[src/rtl/score_keeper_if.sv]
// score_keeper_if: game-control inputs and scoreboard/ball-control outputs of score_keeper.
interface score_keeper_if;
   logic       frame_tick;
   logic       start;
   logic       goal_player;
   logic       goal_ai;
   logic [3:0] player_score;
   logic [3:0] ai_score;
   logic       serve;
   logic       serve_dir;
   logic       freeze;
   logic       game_over;
   logic       winner;
   modport master (output frame_tick, start, goal_player, goal_ai,
                   input player_score, ai_score, serve, serve_dir, freeze, game_over, winner);
   modport slave  (input frame_tick, start, goal_player, goal_ai,
                   output player_score, ai_score, serve, serve_dir, freeze, game_over, winner);
endinterface

[src/rtl/score_keeper.sv]
// score_keeper: pong game sequencer; tracks scores, times the pause before each serve,
// and declares a winner when either side reaches WIN_SCORE.
module score_keeper #(
   parameter int WIN_SCORE    = 9,
   parameter int PAUSE_FRAMES = 60
) (
   input  logic         VGA_CLK,
   input  logic         resetn,
   score_keeper_if.slave sk
);
   typedef enum logic [2:0] {IDLE, PAUSE, SERVE, PLAY, OVER} state_t;

   localparam logic [3:0] WIN = 4'(WIN_SCORE);
   localparam logic [7:0] PF  = 8'(PAUSE_FRAMES);

   state_t     state_q, state_d;
   logic [7:0] cnt_q, cnt_d;
   logic [3:0] p_q, p_d, a_q, a_d;
   logic       serve_q, serve_d, dir_q, dir_d, freeze_q, freeze_d;
   logic       over_q, over_d, win_q, win_d;

   always_comb begin
      state_d = state_q;
      cnt_d   = cnt_q;
      p_d     = p_q;
      a_d     = a_q;
      dir_d   = dir_q;
      win_d   = win_q;
      serve_d = 1'b0;
      case (state_q)
         IDLE:
            if (sk.start) begin
               p_d     = '0;
               a_d     = '0;
               cnt_d   = '0;
               state_d = PAUSE;
            end
         PAUSE:
            if (sk.frame_tick) begin
               cnt_d = cnt_q + 8'd1;
               if (cnt_q + 8'd1 == PF) begin
                  state_d = SERVE;
                  serve_d = 1'b1;
               end
            end
         SERVE: state_d = PLAY;
         PLAY: begin
            // any goal restarts the pause from zero, so a coincident frame_tick is not counted
            if (sk.goal_player || sk.goal_ai) begin
               cnt_d   = '0;
               state_d = PAUSE;
            end
            if (sk.goal_player && !sk.goal_ai) begin
               p_d   = p_q + 4'd1;
               dir_d = 1'b1;
               if (p_q + 4'd1 == WIN) begin
                  state_d = OVER;
                  win_d   = 1'b1;
               end
            end else if (sk.goal_ai && !sk.goal_player) begin
               a_d   = a_q + 4'd1;
               dir_d = 1'b0;
               if (a_q + 4'd1 == WIN) begin
                  state_d = OVER;
                  win_d   = 1'b0;
               end
            end
         end
         OVER:
            if (sk.start) begin
               p_d     = '0;
               a_d     = '0;
               cnt_d   = '0;
               win_d   = 1'b0;
               dir_d   = 1'b0;
               state_d = PAUSE;
            end
         default: state_d = IDLE;
      endcase
      freeze_d = state_d != PLAY;
      over_d   = state_d == OVER;
   end

   always_ff @(posedge VGA_CLK) begin
      if (!resetn) begin
         state_q  <= IDLE;
         cnt_q    <= '0;
         p_q      <= '0;
         a_q      <= '0;
         serve_q  <= 1'b0;
         dir_q    <= 1'b0;
         freeze_q <= 1'b1;
         over_q   <= 1'b0;
         win_q    <= 1'b0;
      end else begin
         state_q  <= state_d;
         cnt_q    <= cnt_d;
         p_q      <= p_d;
         a_q      <= a_d;
         serve_q  <= serve_d;
         dir_q    <= dir_d;
         freeze_q <= freeze_d;
         over_q   <= over_d;
         win_q    <= win_d;
      end
   end

   assign sk.player_score = p_q;
   assign sk.ai_score     = a_q;
   assign sk.serve        = serve_q;
   assign sk.serve_dir    = dir_q;
   assign sk.freeze       = freeze_q;
   assign sk.game_over    = over_q;
   assign sk.winner       = win_q;
endmodule
[src/flat_wrapper.sv]
// flat-port wrapper written by rule: the top's interface ports become plain ports
module score_keeper_flat 
#(
   parameter int WIN_SCORE    = 9,
   parameter int PAUSE_FRAMES = 60
)
  (VGA_CLK, resetn, sk_frame_tick, sk_start, sk_goal_player, sk_goal_ai, sk_player_score, sk_ai_score, sk_serve, sk_serve_dir, sk_freeze, sk_game_over, sk_winner);
  score_keeper_if sk_i ();
  input  logic VGA_CLK;
  input  logic resetn;
  input wire logic [$bits(sk_i.frame_tick)-1:0] sk_frame_tick;
  input wire logic [$bits(sk_i.start)-1:0] sk_start;
  input wire logic [$bits(sk_i.goal_player)-1:0] sk_goal_player;
  input wire logic [$bits(sk_i.goal_ai)-1:0] sk_goal_ai;
  output wire logic [$bits(sk_i.player_score)-1:0] sk_player_score;
  output wire logic [$bits(sk_i.ai_score)-1:0] sk_ai_score;
  output wire logic [$bits(sk_i.serve)-1:0] sk_serve;
  output wire logic [$bits(sk_i.serve_dir)-1:0] sk_serve_dir;
  output wire logic [$bits(sk_i.freeze)-1:0] sk_freeze;
  output wire logic [$bits(sk_i.game_over)-1:0] sk_game_over;
  output wire logic [$bits(sk_i.winner)-1:0] sk_winner;
  assign sk_i.frame_tick = sk_frame_tick;
  assign sk_i.start = sk_start;
  assign sk_i.goal_player = sk_goal_player;
  assign sk_i.goal_ai = sk_goal_ai;
  assign sk_player_score = sk_i.player_score;
  assign sk_ai_score = sk_i.ai_score;
  assign sk_serve = sk_i.serve;
  assign sk_serve_dir = sk_i.serve_dir;
  assign sk_freeze = sk_i.freeze;
  assign sk_game_over = sk_i.game_over;
  assign sk_winner = sk_i.winner;
  score_keeper #(.WIN_SCORE(WIN_SCORE), .PAUSE_FRAMES(PAUSE_FRAMES)) u_core (.VGA_CLK(VGA_CLK), .resetn(resetn), .sk(sk_i));
endmodule
[config.mk]
export PLATFORM = ihp-sg13g2
export DESIGN_NAME = score_keeper_flat
export DESIGN_NICKNAME = d
export VERILOG_FILES = /design/src/rtl/score_keeper_if.sv /design/src/rtl/score_keeper.sv /design/src/flat_wrapper.sv
export SDC_FILE = /design/constraint.sdc
export NUM_CORES = 1
export LEC_CHECK = 0
export ABC_AREA = 1
export BUFFER_PORTS_ARGS = -buffer_cell sg13g2_buf_4
export CORE_MARGIN = 20
export CORE_UTILIZATION = 35
export DETAILED_ROUTE_END_ITERATION = 8
export PLACE_DENSITY_LB_ADDON = 0.1
export RECOVER_POWER = 100
export SLEW_MARGIN = 0
export SYNTH_ARGS = -nofsm -noshare
export SYNTH_HDL_FRONTEND = slang
export SYNTH_SLANG_ARGS = --single-unit
[constraint.sdc]
create_clock -name VGA_CLK -period 1.2 [get_ports VGA_CLK]
set_clock_uncertainty 0.15 [all_clocks]
set_input_delay 0.06 -clock VGA_CLK [delete_from_list [all_inputs] [get_ports VGA_CLK]]
set_output_delay 0.06 -clock VGA_CLK [all_outputs]
set_load 0.01 [all_outputs]
[ihp-sg13g2_excerpts/config.mk]
# Some lines of ihp-sg13g2/config.mk
# A value set with ?= is a default, which the design's own settings replace.
export DONT_USE_CELLS += \
sg13g2_lgcp_1 \
sg13g2_sighold \
sg13g2_slgcp_1 \
sg13g2_dfrbp_2
export IO_PLACER_V ?= Metal2
export IO_PLACER_H ?= Metal3
export CORE_MARGIN ?= 17.5
export PLACE_DENSITY ?= 0.65
export MIN_ROUTING_LAYER    ?= Metal2
export MAX_ROUTING_LAYER    ?= Metal5
[ihp-sg13g2_excerpts/tech.lef]
# Some lines of ihp-sg13g2/lef/sg13g2_tech.lef
LAYER Metal1
  TYPE ROUTING ;
  DIRECTION HORIZONTAL ;
  PITCH 0.42 ;
  WIDTH 0.16 ;
END Metal1
LAYER Metal2
  TYPE ROUTING ;
  DIRECTION VERTICAL ;
  PITCH 0.48 ;
  WIDTH 0.20 ;
END Metal2
LAYER Metal3
  TYPE ROUTING ;
  DIRECTION HORIZONTAL ;
  PITCH 0.42 ;
  WIDTH 0.20 ;
END Metal3
LAYER Metal4
  TYPE ROUTING ;
  DIRECTION VERTICAL ;
  PITCH 0.48 ;
  WIDTH 0.20 ;
END Metal4
LAYER Metal5
  TYPE ROUTING ;
  DIRECTION HORIZONTAL ;
  PITCH 0.42 ;
  WIDTH 0.20 ;
END Metal5
# Some lines of ihp-sg13g2/lef/sg13g2_stdcell.lef
SITE CoreSite
  CLASS CORE ;
  SIZE 0.48 BY 3.78 ;
END CoreSite
[ihp-sg13g2_excerpts/setRC.tcl]
# Some lines of ihp-sg13g2/setRC.tcl
# kohm/um and pF/um, for estimates until the routed wires are extracted.
set_layer_rc -layer Metal2 -resistance 2.53519E-03 -capacitance 1.69121E-04
set_layer_rc -layer Metal3 -resistance 1.54329E-03 -capacitance 1.82832E-04
set_layer_rc -layer Metal4 -resistance 6.31424E-04 -capacitance 1.66454E-04
set_layer_rc -layer Metal5 -resistance 6.84051E-04 -capacitance 8.57431E-05
set_wire_rc -signal -resistance 2.07259E-03 -capacitance 1.73072E-04
set_wire_rc -clock -resistance 2.48603E-03 -capacitance 1.44812E-04
[ihp-sg13g2_excerpts/cells.lib]
/* An excerpt, not the whole library; the values are those that the flow read. It holds, for a
   selection of cell families, the type with the most instances after synthesis (run 1). Some cells
   of the worst setup path after synthesis (run 1) are included. Delay tables are given for some
   arcs of that path. The other tables are samples, cut to their first index points. Other cells,
   attributes and tables are omitted. */
/* ihp-sg13g2/lib/sg13g2_stdcell_typ_1p20V_25C.lib */
library (sg13g2_stdcell_typ_1p20V_25C) {
  delay_model : table_lookup;
  capacitive_load_unit (1,pf);
  leakage_power_unit : "1pW";
  time_unit : "1ns";
  voltage_unit : "1V";
  nom_temperature : 25;
  nom_voltage : 1.2;
  operating_conditions (sg13g2_stdcell_typ_1p20V_25C) {
    process : 1;
    temperature : 25;
    voltage : 1.2;
  }
  lu_table_template (TIMING_DELAY_7x7ds1) {
    variable_1 : input_net_transition;
    variable_2 : total_output_net_capacitance;
  }
  power_lut_template (passive_POWER_7x1ds1) {
    variable_1 : input_transition_time;
  }
  cell (sg13g2_dfrbpq_1) {
    area : 48.9888;
    cell_leakage_power : 510.516;
    pin (Q) {
      direction : "output";
      function : "IQ";
      max_capacitance : 0.3;
    }
    pin (CLK) {
      direction : "input";
      capacitance : 0.00276968;
      internal_power () {
        rise_power (passive_POWER_7x1ds1) {
          index_1 ("0.0186, 0.0966, 0.174");
          values ( \
            "0.0110468, 0.0106605, 0.0106869" \
          );
        }
      }
    }
    pin (D) {
      direction : "input";
      capacitance : 0.00141962;
    }
    pin (RESET_B) {
      direction : "input";
      capacitance : 0.00508666;
    }
    ff (IQ,IQN) {
      clear : "RESET_B'";
      clocked_on : "CLK";
      next_state : "D";
    }
  }
  cell (sg13g2_inv_1) {
    area : 5.4432;
    cell_leakage_power : 63.0032;
    pin (Y) {
      direction : "output";
      function : "!(A)";
      max_capacitance : 0.3;
    }
    pin (A) {
      direction : "input";
      capacitance : 0.00286745;
    }
  }
  cell (sg13g2_inv_4) {
    area : 10.8864;
    pin (Y) {
      direction : "output";
      function : "!(A)";
      max_capacitance : 1.2;
      timing () {
        related_pin : "A";
        timing_sense : negative_unate;
        timing_type : combinational;
        cell_fall (TIMING_DELAY_7x7ds1) {
          index_1 ("0.0186, 0.0966, 0.174, 0.3294, 0.6408, 1.263, 2.5074");
          index_2 ("0.001, 0.0936, 0.156, 0.2592, 0.432, 0.72, 1.2");
          values ( \
            "0.0162646, 0.0721143, 0.106943, 0.164463, 0.260761, 0.421334, 0.688736", \
            "0.0319803, 0.117677, 0.155566, 0.214491, 0.310953, 0.471342, 0.73874", \
            "0.0399339, 0.151627, 0.196367, 0.260684, 0.359729, 0.520436, 0.787565", \
            "0.0498548, 0.202455, 0.260076, 0.338028, 0.4494, 0.616963, 0.884761", \
            "0.0632911, 0.277363, 0.355427, 0.458509, 0.59727, 0.791468, 1.07765", \
            "0.0809626, 0.381209, 0.492814, 0.63427, 0.822692, 1.06998, 1.41155", \
            "0.10351, 0.516585, 0.67809, 0.883321, 1.14304, 1.48649, 1.93155" \
          );
        }
      }
    }
    pin (A) {
      direction : "input";
      capacitance : 0.0112211;
    }
  }
  cell (sg13g2_nand2_1) {
    area : 7.2576;
    cell_leakage_power : 81.2456;
    pin (Y) {
      direction : "output";
      function : "!(A*B)";
      max_capacitance : 0.3;
    }
    pin (A) {
      direction : "input";
      capacitance : 0.00288593;
    }
    pin (B) {
      direction : "input";
      capacitance : 0.00297812;
    }
  }
  cell (sg13g2_nor2_2) {
    area : 10.8864;
    pin (Y) {
      direction : "output";
      function : "!(A+B)";
      max_capacitance : 0.3;
      timing () {
        related_pin : "B";
        timing_sense : negative_unate;
        timing_type : combinational;
        cell_rise (TIMING_DELAY_7x7ds1) {
          index_1 ("0.0186, 0.0966, 0.174, 0.3294, 0.6408, 1.263, 2.5074");
          index_2 ("0.001, 0.0234, 0.039, 0.0648, 0.108, 0.18, 0.3");
          values ( \
            "0.0310609, 0.0993172, 0.144975, 0.219761, 0.344584, 0.552478, 0.899323", \
            "0.0515849, 0.133242, 0.179925, 0.255235, 0.380412, 0.588677, 0.935714", \
            "0.062146, 0.161613, 0.212425, 0.289809, 0.415365, 0.623506, 0.970105", \
            "0.0767924, 0.204997, 0.266687, 0.354271, 0.486423, 0.696637, 1.04305", \
            "0.0960221, 0.26652, 0.346924, 0.456857, 0.612191, 0.839146, 1.19266", \
            "0.121341, 0.34647, 0.454533, 0.599503, 0.797765, 1.07213, 1.46405", \
            "0.153764, 0.45101, 0.594452, 0.790402, 1.05603, 1.41106, 1.90204" \
          );
        }
      }
    }
    pin (A) {
      direction : "input";
      capacitance : 0.00580332;
    }
    pin (B) {
      direction : "input";
      capacitance : 0.00560432;
    }
  }
  cell (sg13g2_o21ai_1) {
    area : 9.072;
    cell_leakage_power : 126.64;
    pin (Y) {
      direction : "output";
      function : "!((A1+A2)*B1)";
      max_capacitance : 0.3;
    }
    pin (A1) {
      direction : "input";
      capacitance : 0.00337155;
    }
    pin (A2) {
      direction : "input";
      capacitance : 0.0033406;
    }
    pin (B1) {
      direction : "input";
      capacitance : 0.00320963;
    }
  }
}
# Cells and area after synthesis (run 1), for the excerpt's cell types
# synth_cell_usage
cell_type,count,area_um2
inv_1,24,130.6
dfrbpq_1,23,1126.7
o21ai_1,16,145.2
nand2_1,16,116.1
nor2_2,8,87.1
inv_4,1,10.9
other types (19),77,729.3
total,165,2345.9

# Cell delays on the worst setup path before layout (run 1)
# No wires, ideal clock.
# synth_launch
path_type,reg2reg
launch_clk_at_ns,0.0000
# synth_path_arcs
cell_type,arc,edges,in_slew_ns,fanout,load_cap_pF,cell_delay_ns,t_out_ns
dfrbpq_1,CLK to Q,rise to fall,0.0000,4,0.0215,0.1954,0.1954
inv_2,A to Y,fall to rise,0.0732,1,0.0057,0.0376,0.2331
nand2_2,A to Y,rise to fall,0.0294,4,0.0138,0.0597,0.2928
nor2_2,B to Y,fall to rise,0.0560,7,0.0327,0.1432,0.4360
inv_4,A to Y,rise to fall,0.1529,6,0.0210,0.0604,0.4963
nor2_2,B to Y,fall to rise,0.0435,2,0.0087,0.0626,0.5589
nor2_2,B to Y,rise to fall,0.0577,2,0.0110,0.0462,0.6051
nor3_2,C to Y,fall to rise,0.0353,3,0.0085,0.0854,0.6905
and2_1,A to X,rise to rise,0.0950,1,0.0057,0.1126,0.8031
nor3_2,C to Y,rise to fall,0.0392,1,0.0014,0.0282,0.8313
# synth_path_end
arrival_time_ns,0.8313
t_required_ns,0.9295
path_slack_ns,0.0983

==> qor.yml, run 1 <==
timing:
  slew_headroom_pct: 92.9
  drv_fanout: 0
  worst_pin_slew_ns: 0.179
  tns_ns: 0
  post-route-period-util_pct: 96.7
  hold_viol: 0
  rsz0062_at_grt: "true"
  setup_viol: 0
  fmax_mhz: 862
  period_minus_slack_ns: 1.16
  maxSlewViolCount: 0
global_route:
  grt_max_degree: 9
  antenna_found_initial: 0
  grt-ovfl-total: 0
  track_usage_pct: 3.93
  grt_pass1_vias: 1195
  grt_pass1_wl_um: 6400
clocking:
  clk_path_buf_depth: 2
  cts_tree: "done"
  clk_latency_ns: 0.19
  cts_num_sinks: 23
  cts_buffers: 5
  clock-root-buffer: "buf_4"
  path_clk_slew_ns: 0.04
  h-tree-depth: 2
route:
  via_per_inst: 5.10
  drt_wl_total_um: 4200
  drt_iter0_drc: 47
  vias: 1218
  wire_per_inst_um: 17.6
  route.detailed.drc: 0
  wl_metal3_um: 1960
  firstDrtPassIters: 4
  wl_metal4_um: 48
  drt-metal2-wl_um: 2190
  ant_nets: 0
min_path:
  min_from: "resetn"
  holdPathEnd: "u_core.sk.ai_score[3]"
  whs_path_depth: 3
  hold_class: "in2reg"
place:
  gp_congestion: 0.492
  io_buffers: 18
  dpl.hpwl_um: 3250
finish:
  syn2layout_area_growth_pct: 32.4
  layout-drive-gt1-share_pct: 23.0
  mostFrequentLayoutCell: "buf_1"
  diodes: 0
  layout_common_cells: "buf_1, inv_1, tiehi"
  final_util_pct: 50.4
  final_nets: 246
setup_path:
  crit_slowest_cell: "dfrbpq_2"
  path_class: "reg2reg"
  r2r_start: "u_core.sk.game_over"
  crit_chain: "inv_2 > nand2_2 > nor2_2 > inv_4 > nor2_2 > nor2_2 > nor3_2 > and2_1 > nor3_2"
  reg2reg_depth: 9
  max_stage_delay_ns: 0.19
  setup.worst_path.end_class: "flip-flop"
  r2r-end: "u_core.sk.player_score[3]"
  crit_fanout: 5
  reg2reg_slack_ns: 0.04
  critical_path_required_ns: 1.13
  cp-start-kind: "flip-flop"
  worstPathArrival_ns: 1.09
  cpMostUsedCell: "nor2_2"
floorplan:
  fp-row-count: 20
  die_x_um: 122
  n_tap_cell: 0
  ios: 19
  core_area_um2: 6170
  initial_core_util_pct: 38.0
  die_h_um: 122
  dieArea_um2: 14900
synth:
  synth_cell_types: 25
  ys_ff_latch: 23
  syn_avg_cell_area_um2: 14.2
  synth_area_um2: 2350
  synthCells: 165
  yosysSeqAreaShare_pct: 48.0
  ys_warn_count: 1
power:
  ir_worst_vdd_mv: 2.98
  leakagePower_uw: 0.202
  p_per_area_nw_per_um2: 489
outcome:
  status: "complete, no violations"
job:
  maxCapViolCount: 0
==> what timing repair did <==
| item | 4_1_cts | 5_1_grt |
|---|---|---|
| setup buffers | 3 | 17 |
| setup endpoints to repair | 8 | 16 |
| endpoints found under the hold margin | 1 | 0 |
| resized for setup | 1 | 18 |
| hold buffers | 1 | 0 |
| pin swaps | 1 | 16 |
==> state kept, by name (all words and copies together), names as in the netlist <==
signal / cells
u_core.sk.ai_score: 4
u_core.sk.player_score: 4
u_core.sk.freeze: 1
u_core.sk.game_over: 1
u_core.cnt_q: 8
u_core.sk.winner: 1
u_core.sk.serve: 1
u_core.sk.serve_dir: 1
u_core.state_q: 2
==> cell families after synthesis <==
family	share of synthesized area, %
other	0.309
buffers and inverters	8.20
AOI/OAI and AO/OA	12.2
and+or+nand+nor	31.2
DFF	48.0
==> layout make-up <==
class / instances / area [µm²]
fill: 377 / 3060
sequential: 23 / 1140
multi-input combinational: 110 / 1080
timing repair buffer: 47 / 463
inverter: 30 / 185
tie: 23 / 167
clock buffer: 5 / 72.6
clock inverter: 1 / 5.44
==> metal layers <==
metal / up-vias / track usage (%) / share of wire [%]
Metal1: 689 / - / -
Metal2: 519 / 8.85 / 52
Metal3: 10 / 7.05 / 47
Metal4: 0 / 0 / 1.1
Metal5: - / 0 / 0
==> worst max path at each step <==
stage,from,to,slack [ns],cells past startpoint
6_report,u_core.sk.game_over,u_core.sk.player_score[3],0.04,9
5_1_grt,u_core.sk.game_over,u_core.sk.winner,-0.03,9
4_1_cts,u_core.state_q[0],u_core.sk.winner,0.02,8
3_5_place_dp,u_core.state_q[0],u_core.cnt_q[3],-0.06,7
3_3_place_gp,u_core.sk.game_over,u_core.cnt_q[3],-0.08,8
2_1_floorplan,u_core.sk.game_over,u_core.sk.player_score[3],0.1,9
==> critical path: cells and delay by family, from the launching register on <==
kind          cells  cell delay [ns]
flops             1             0.19
buf+inv           2             0.09
simple gates      7             0.62
==> through the flow <==
stage	power [µW]	instances	instance area (µm²)	hold WS [ns]	worst slack, ns
after global routing	1580	239	3110	0.0223	-0.0312
after CTS	1520	222	2940	0.00151	0.0190
after global placement	1190	212	2810	0.139	-0.0766
final	1520	239	3110	0.0244	0.0393
after floorplan	1150	187	2510	0.0736	0.0983
after detailed placement	1190	212	2810	0.135	-0.0633
==> Yosys cell counts, drive strengths merged <==
library cell	n	area (µm²)
inv	30	178
dfrbpq	23	1130
nor2	23	196
nand2	19	149
o21ai	16	145
a21oi	12	109
nand3	11	99.8
nor3	10	120
nand2b	4	41.7
a22oi	3	32.5
nand4	3	32.7
and2	2	18.1
nand3b	2	25.4
nor2b	2	18.1
and3	1	12.7
buf	1	14.5
nor4	1	10.9
or2	1	9.07
tiehi	1	7.26
==> where the power goes <==
group	switching [µW]	total [µW]	internal, µW
combinational	83.6	140	56.3
clock	160	316	156
sequential	10.1	1060	1050
(Power assumes the default switching activity.)
==> run 2: changes to the inputs <==
CORE_UTILIZATION = 30   (was 35)
PLACE_DENSITY = 0.51   (was not set)
PLACE_DENSITY_LB_ADDON = not set   (was 0.1)
==> run 2 against run 1 <==
The flow now finishes with violations (negative setup slack). Non-clock buffer count is 2 lower. Sequential share of layout area up 0.22 points. Final cell count fell by 0.84%. Highest routed layer unchanged.
==> qor.yml, run 2 (synthesis results as in run 1) <==
setup_path:
  critical_path_required_ns: 1.13
  reg2reg_slack_ns: -0.0008
  setup.worst_path.end_class: "flip-flop"
  crit_fanout: 4
  path_class: "reg2reg"
  r2r-end: "u_core.state_q[1]"
  critical_path.top_delay_family: "simple AND/OR/NAND/NOR gates"
  crit_chain: "nand2_2 > nor3_2 > nand4_1 > a21oi_1 > nand3_1 > nand2_1"
  cp_num_cells: 6
  crit_slowest_cell: "nand4_1"
  worstPathArrival_ns: 1.13
  r2r_start: "u_core.cnt_q[1]"
  max_stage_delay_ns: 0.21
  cp-start-kind: "flip-flop"
  reg2reg_depth: 6
  cp_num_buf_inv: 0
outcome:
  status: "finished, violations left"
  failed_checks: "negative setup slack"
timing:
  post-route-period-util_pct: 100
  fin_ws_ns: -0.000763
  drv_fanout: 0
  rsz0062_at_grt: "true"
  maxSlewViolCount: 0
  hold_viol: 0
  worst_pin_slew_ns: 0.192
  setup_viol: 1
  slew_headroom_pct: 92.3
  fmax_mhz: 833
  holdWs_ns: 0.0405
  period_minus_slack_ns: 1.20
finish:
  diodes: 0
  layout_common_cells: "buf_1, inv_1, tiehi"
  regMostFlops: "u_core.cnt_q"
  stdcell_area_um2: 3080
  syn2layout_area_growth_pct: 31.4
  finalNonFillerCells: 237
  final_nets: 244
  seqCellArea_um2: 1130
  largest_reg_flops: 8
  multi_input_area_um2: 1060
  layout-drive-gt1-share_pct: 21.1
  fillers: 481
  mostFrequentLayoutCell: "buf_1"
global_route:
  grt_util_metal2_pct: 9.53
  track_usage_pct: 3.85
  use_metal4_pct: 0
  grtUsagemetal3_pct: 6.24
  grt-ovfl-total: 0
  antenna_found_initial: 0
  busiest_layer: "Metal2"
  grt_pass1_vias: 1200
  grt_max_degree: 9
  grt_pass1_wl_um: 6880
floorplan:
  initial_core_util_pct: 32.1
  die_x_um: 128
  ios: 19
  dieArea_um2: 16500
  fp-row-count: 22
  die_h_um: 128
  core_area_um2: 7300
  n_tap_cell: 0
clocking:
  cts_tree: "done"
  h-tree-depth: 2
  clk_path_buf_depth: 2
  clk_latency_ns: 0.19
  cts_buffers: 5
  clock-root-buffer: "buf_4"
  path_clk_slew_ns: 0.05
  cts_num_sinks: 23
place:
  gp_congestion: 0.505
  place_area_um2: 2840
  pre_cts_slack_ns: -0.0154
  dpl.hpwl_um: 3450
  io_buffers: 18
  dp_cells: 216
route:
  firstDrtPassIters: 4
  wire_per_inst_um: 19.2
  route.detailed.drc: 0
  via_per_inst: 5.29
  drt_wl_total_um: 4560
  drt_iter0_drc: 77
  ant_nets: 0
  vias: 1253
min_path:
  holdPathEnd: "u_core.sk.player_score[0]"
  whs_path_depth: 4
  hold_class: "in2reg"
  min_from: "resetn"
power:
  leakagePower_uw: 0.271
  p_per_area_nw_per_um2: 495
  finalPower_uw: 1530
  ir_worst_vdd_mv: 6.02
job:
  maxCapViolCount: 0
==> run 2: cell types whose count changed in the layout (fill, tap and decap cells not counted), sizes merged <==
cell         previous run  this run
buf                    44        40
dlygate4sd2             7         8
dlygate4sd3             1         2
==> run 2: worst reg2reg max path: stages (launching register included) <==
cell      delay [ns]
dfrbpq_2        0.20
nand2_2         0.06
nor3_2          0.15
nand4_1         0.21
a21oi_1         0.14
nand3_1         0.12
nand2_1         0.06
==> run 2: how the worst max path moves through the flow <==
stage / end / slack, ns / startpoint
after global routing: u_core.state_q[1] / -0.07 / u_core.cnt_q[0]
final: u_core.state_q[1] / -0.0008 / u_core.cnt_q[1]
after global placement: u_core.sk.winner / 0.05 / u_core.state_q[0]
after detailed placement: u_core.state_q[1] / -0.02 / u_core.cnt_q[3]
after floorplan: u_core.sk.player_score[3] / 0.1 / u_core.sk.game_over
after CTS: u_core.state_q[1] / -0.008 / u_core.cnt_q[1]
==> run 2: metrics by stage <==
step | util (%) | setup TNS, ns
detailed placement | 38.9 | -0.0154
global placement | 38.9 | 0
floorplan | - | 0
finish | 42.2 | -0.000763
CTS | 41.1 | -0.00753
global route | 42.2 | -0.390
==> run 2: report_power, final <==
part / switching (µW) / internal (µW) / total (µW)
sequential: 10.7 / 1050 / 1060
clock: 166 / 156 / 322
combinational: 83.6 / 57.4 / 141
total: 260 / 1270 / 1530
==> run 2: repair_timing <==
item,CTS,global route
pin swaps,4,24
endpoints found under the hold margin,3,0
resized for setup,3,21
hold buffers,3,0
setup buffers,3,10
endpoints found under the setup margin,3,13
==> run 2: layout make-up <==
cell class / count / area share, %
sequential: 23 / 36.8
inverter: 30 / 6.00
clock inverter: 1 / 0.177
multi-input combinational: 110 / 34.5
clock buffer: 5 / 2.35
tie: 23 / 5.41
timing repair buffer: 45 / 14.8
==> run 2: layer usage <==
layer	share of wire, %	up-vias	routed length (µm)
Metal5	0	-	0
Metal4	3.7	0	170
Metal3	44	29	2010
Metal2	52	548	2370
Metal1	-	676	-
==> run 3: changes to the inputs <==
CAP_MARGIN = 40   (was not set)
CORE_UTILIZATION = 55   (was 30)
PLACE_DENSITY = 0.82   (was 0.51)
clock period = 1.4 ns   (was 1.2 ns; I/O delays follow)
==> run 3 against run 2 <==
The flow now finishes without violations. Global-route usage grew 1.8 points. Count of clock-buffer cells in the layout is the same. Fmax shrank 6.8%. Final cell count shrank 10%. Total power shrank 20%. First-iteration DRC count grew 7.8%. Core utilization grew 29 points. Sequential power shrank 15%. Wire length shrank 7.3%. Register-to-register slack gained 0.11 ns. Flip-flop and latch count is the same. Largest power group unchanged.
==> qor.yml, run 3 (synthesis results as in run 1) <==
outcome:
  status: "complete, no violations"
setup_path:
  crit_chain: "nand2_2 > nor2_2 > nand2b_2 > nand2_1 > inv_1 > nor3_1 > a22oi_1 > nor2_1"
  crit_slowest_cell: "dfrbpq_1"
  path_class: "reg2reg"
  cp-start-kind: "flip-flop"
  critical_path_required_ns: 1.34
  setup.worst_path.end_class: "flip-flop"
  worstPathArrival_ns: 1.23
  crit_fanout: 7
  max_stage_delay_ns: 0.23
clocking:
  cts_num_sinks: 23
  cts_buffers: 5
  clk_path_buf_depth: 2
  cts_hold_buf: 1
  h-tree-depth: 2
  path_clk_slew_ns: 0.07
  clock-root-buffer: "buf_2"
  clk_latency_ns: 0.20
  postCtsSetupRepairBufs: 0
  cts_resized: 0
  cts_tree: "done"
finish:
  finalNonFillerCells: 213
  syn2layout_area_growth_pct: 19.2
  regMostFlops: "u_core.cnt_q"
  stdcell_area_um2: 2800
  layout-drive-gt1-share_pct: 12.7
  mostFrequentLayoutCell: "inv_1"
  largest_reg_flops: 8
  final_nets: 220
  diodes: 0
  layout_common_cells: "inv_1, dfrbpq_1, tiehi"
min_path:
  hold_class: "in2reg"
power:
  intPower_uw: 1010
  leakagePower_uw: 0.0775
  ir_worst_vdd_mv: 8.09
  power_switching_uw: 210
  p_sw_share_pct: 17.3
  p_per_area_nw_per_um2: 435
  clkPwrFrac_pct: 17.3
  comb_power_share_pct: 8.4
  power_frac_seq_pct: 74.3
floorplan:
  fp-row-count: 16
  core_area_um2: 3920
  n_tap_cell: 0
  dieArea_um2: 11100
  initial_core_util_pct: 59.9
  ios: 19
  die_h_um: 105
  die_x_um: 105
timing:
  tns_ns: 0
  hold_viol: 0
  fin_ws_ns: 0.112
  worst_pin_slew_ns: 0.280
  post-route-period-util_pct: 92.0
  period_minus_slack_ns: 1.29
  slew_headroom_pct: 88.8
  fmax_mhz: 776
  rsz0062_at_grt: "false"
  holdWs_ns: 0.0230
  maxSlewViolCount: 0
  drv_fanout: 0
  setup_viol: 0
route:
  vias: 1186
  route.detailed.drc: 0
  drt_iter0_drc: 83
  wire_per_inst_um: 19.8
  drt_wl_total_um: 4220
  via_per_inst: 5.57
  firstDrtPassIters: 4
  ant_nets: 0
global_route:
  grt_pass1_wl_um: 6810
  track_usage_pct: 5.65
  antenna_found_initial: 0
  grt_max_degree: 9
  grt-ovfl-total: 0
  grt_pass1_vias: 1174
place:
  dp_cells: 205
  place_area_um2: 2760
  dpl.hpwl_um: 3370
  gp_congestion: 0.486
  pre_cts_slack_ns: 0.151
  io_buffers: 18
job:
  maxCapViolCount: 0
==> run 3: cell count changes in the layout (fill, tap and decap cells not counted), sizes merged <==
| cell | delta |
|---|---|
| buf | -25 |
| dlygate4sd2 | +1 |
==> run 3: cell type report <==
| class | instances | area (µm²) |
|---|---|---|
| Clock buffer | 5 | 45.4 |
| Clock inverter | 1 | 5.44 |
| Fill cell | 212 | 1120 |
| Inverter | 30 | 174 |
| Multi-Input combinational cell | 110 | 1010 |
| Sequential cell | 23 | 1130 |
| Tie cell | 23 | 167 |
| Timing Repair Buffer | 21 | 272 |
==> run 3: final timing paths <==
| path | slack (ns) | endpoint | cells after the start | from |
|---|---|---|---|---|
| setup reg to reg | 0.11 | u_core.sk.ai_score[3] | 8 | u_core.state_q[0] |
| hold reg to reg | 0.15 | u_core.sk.player_score[2] | 2 | u_core.sk.player_score[2] |
| setup / recovery | 0.11 | u_core.sk.ai_score[3] | 8 | u_core.state_q[0] |
| hold / removal | 0.02 | u_core.sk.winner | 4 | sk_goal_ai |
==> run 3: metal layers <==
metal / global-route usage, % / wire [µm]
Metal3: 8.50 / 1770
Metal5: 0 / 0
Metal2: 14.7 / 2320
Metal4: 0.224 / 138
==> run 3: worst max-delay path: cells and delay by family, from the launching register on <==
family / cells / cell delay, ns
buffers and inverters: 1 / 0.08
AO/OA/AOI/OAI: 1 / 0.07
flip-flops: 1 / 0.23
AND/OR/NAND/NOR: 6 / 0.64
==> run 3: metrics by stage <==
| step | total power (µW) | util, % |
|---|---|---|
| floorplan | 989 | - |
| global placement | 1020 | 70.4 |
| detailed placement | 1020 | 70.4 |
| CTS | 1220 | 72.1 |
| global route | 1250 | 71.3 |
| finish | 1220 | 71.3 |
==> run 3: power by group through the flow <==
stage	logic [µW]	clock network, µW	registers (µW)
final	103	210	903
after global routing	114	238	902
after CTS	103	216	903
after detailed placement	101	0	921
after global placement	97.1	0	920
after floorplan	68.3	0	920
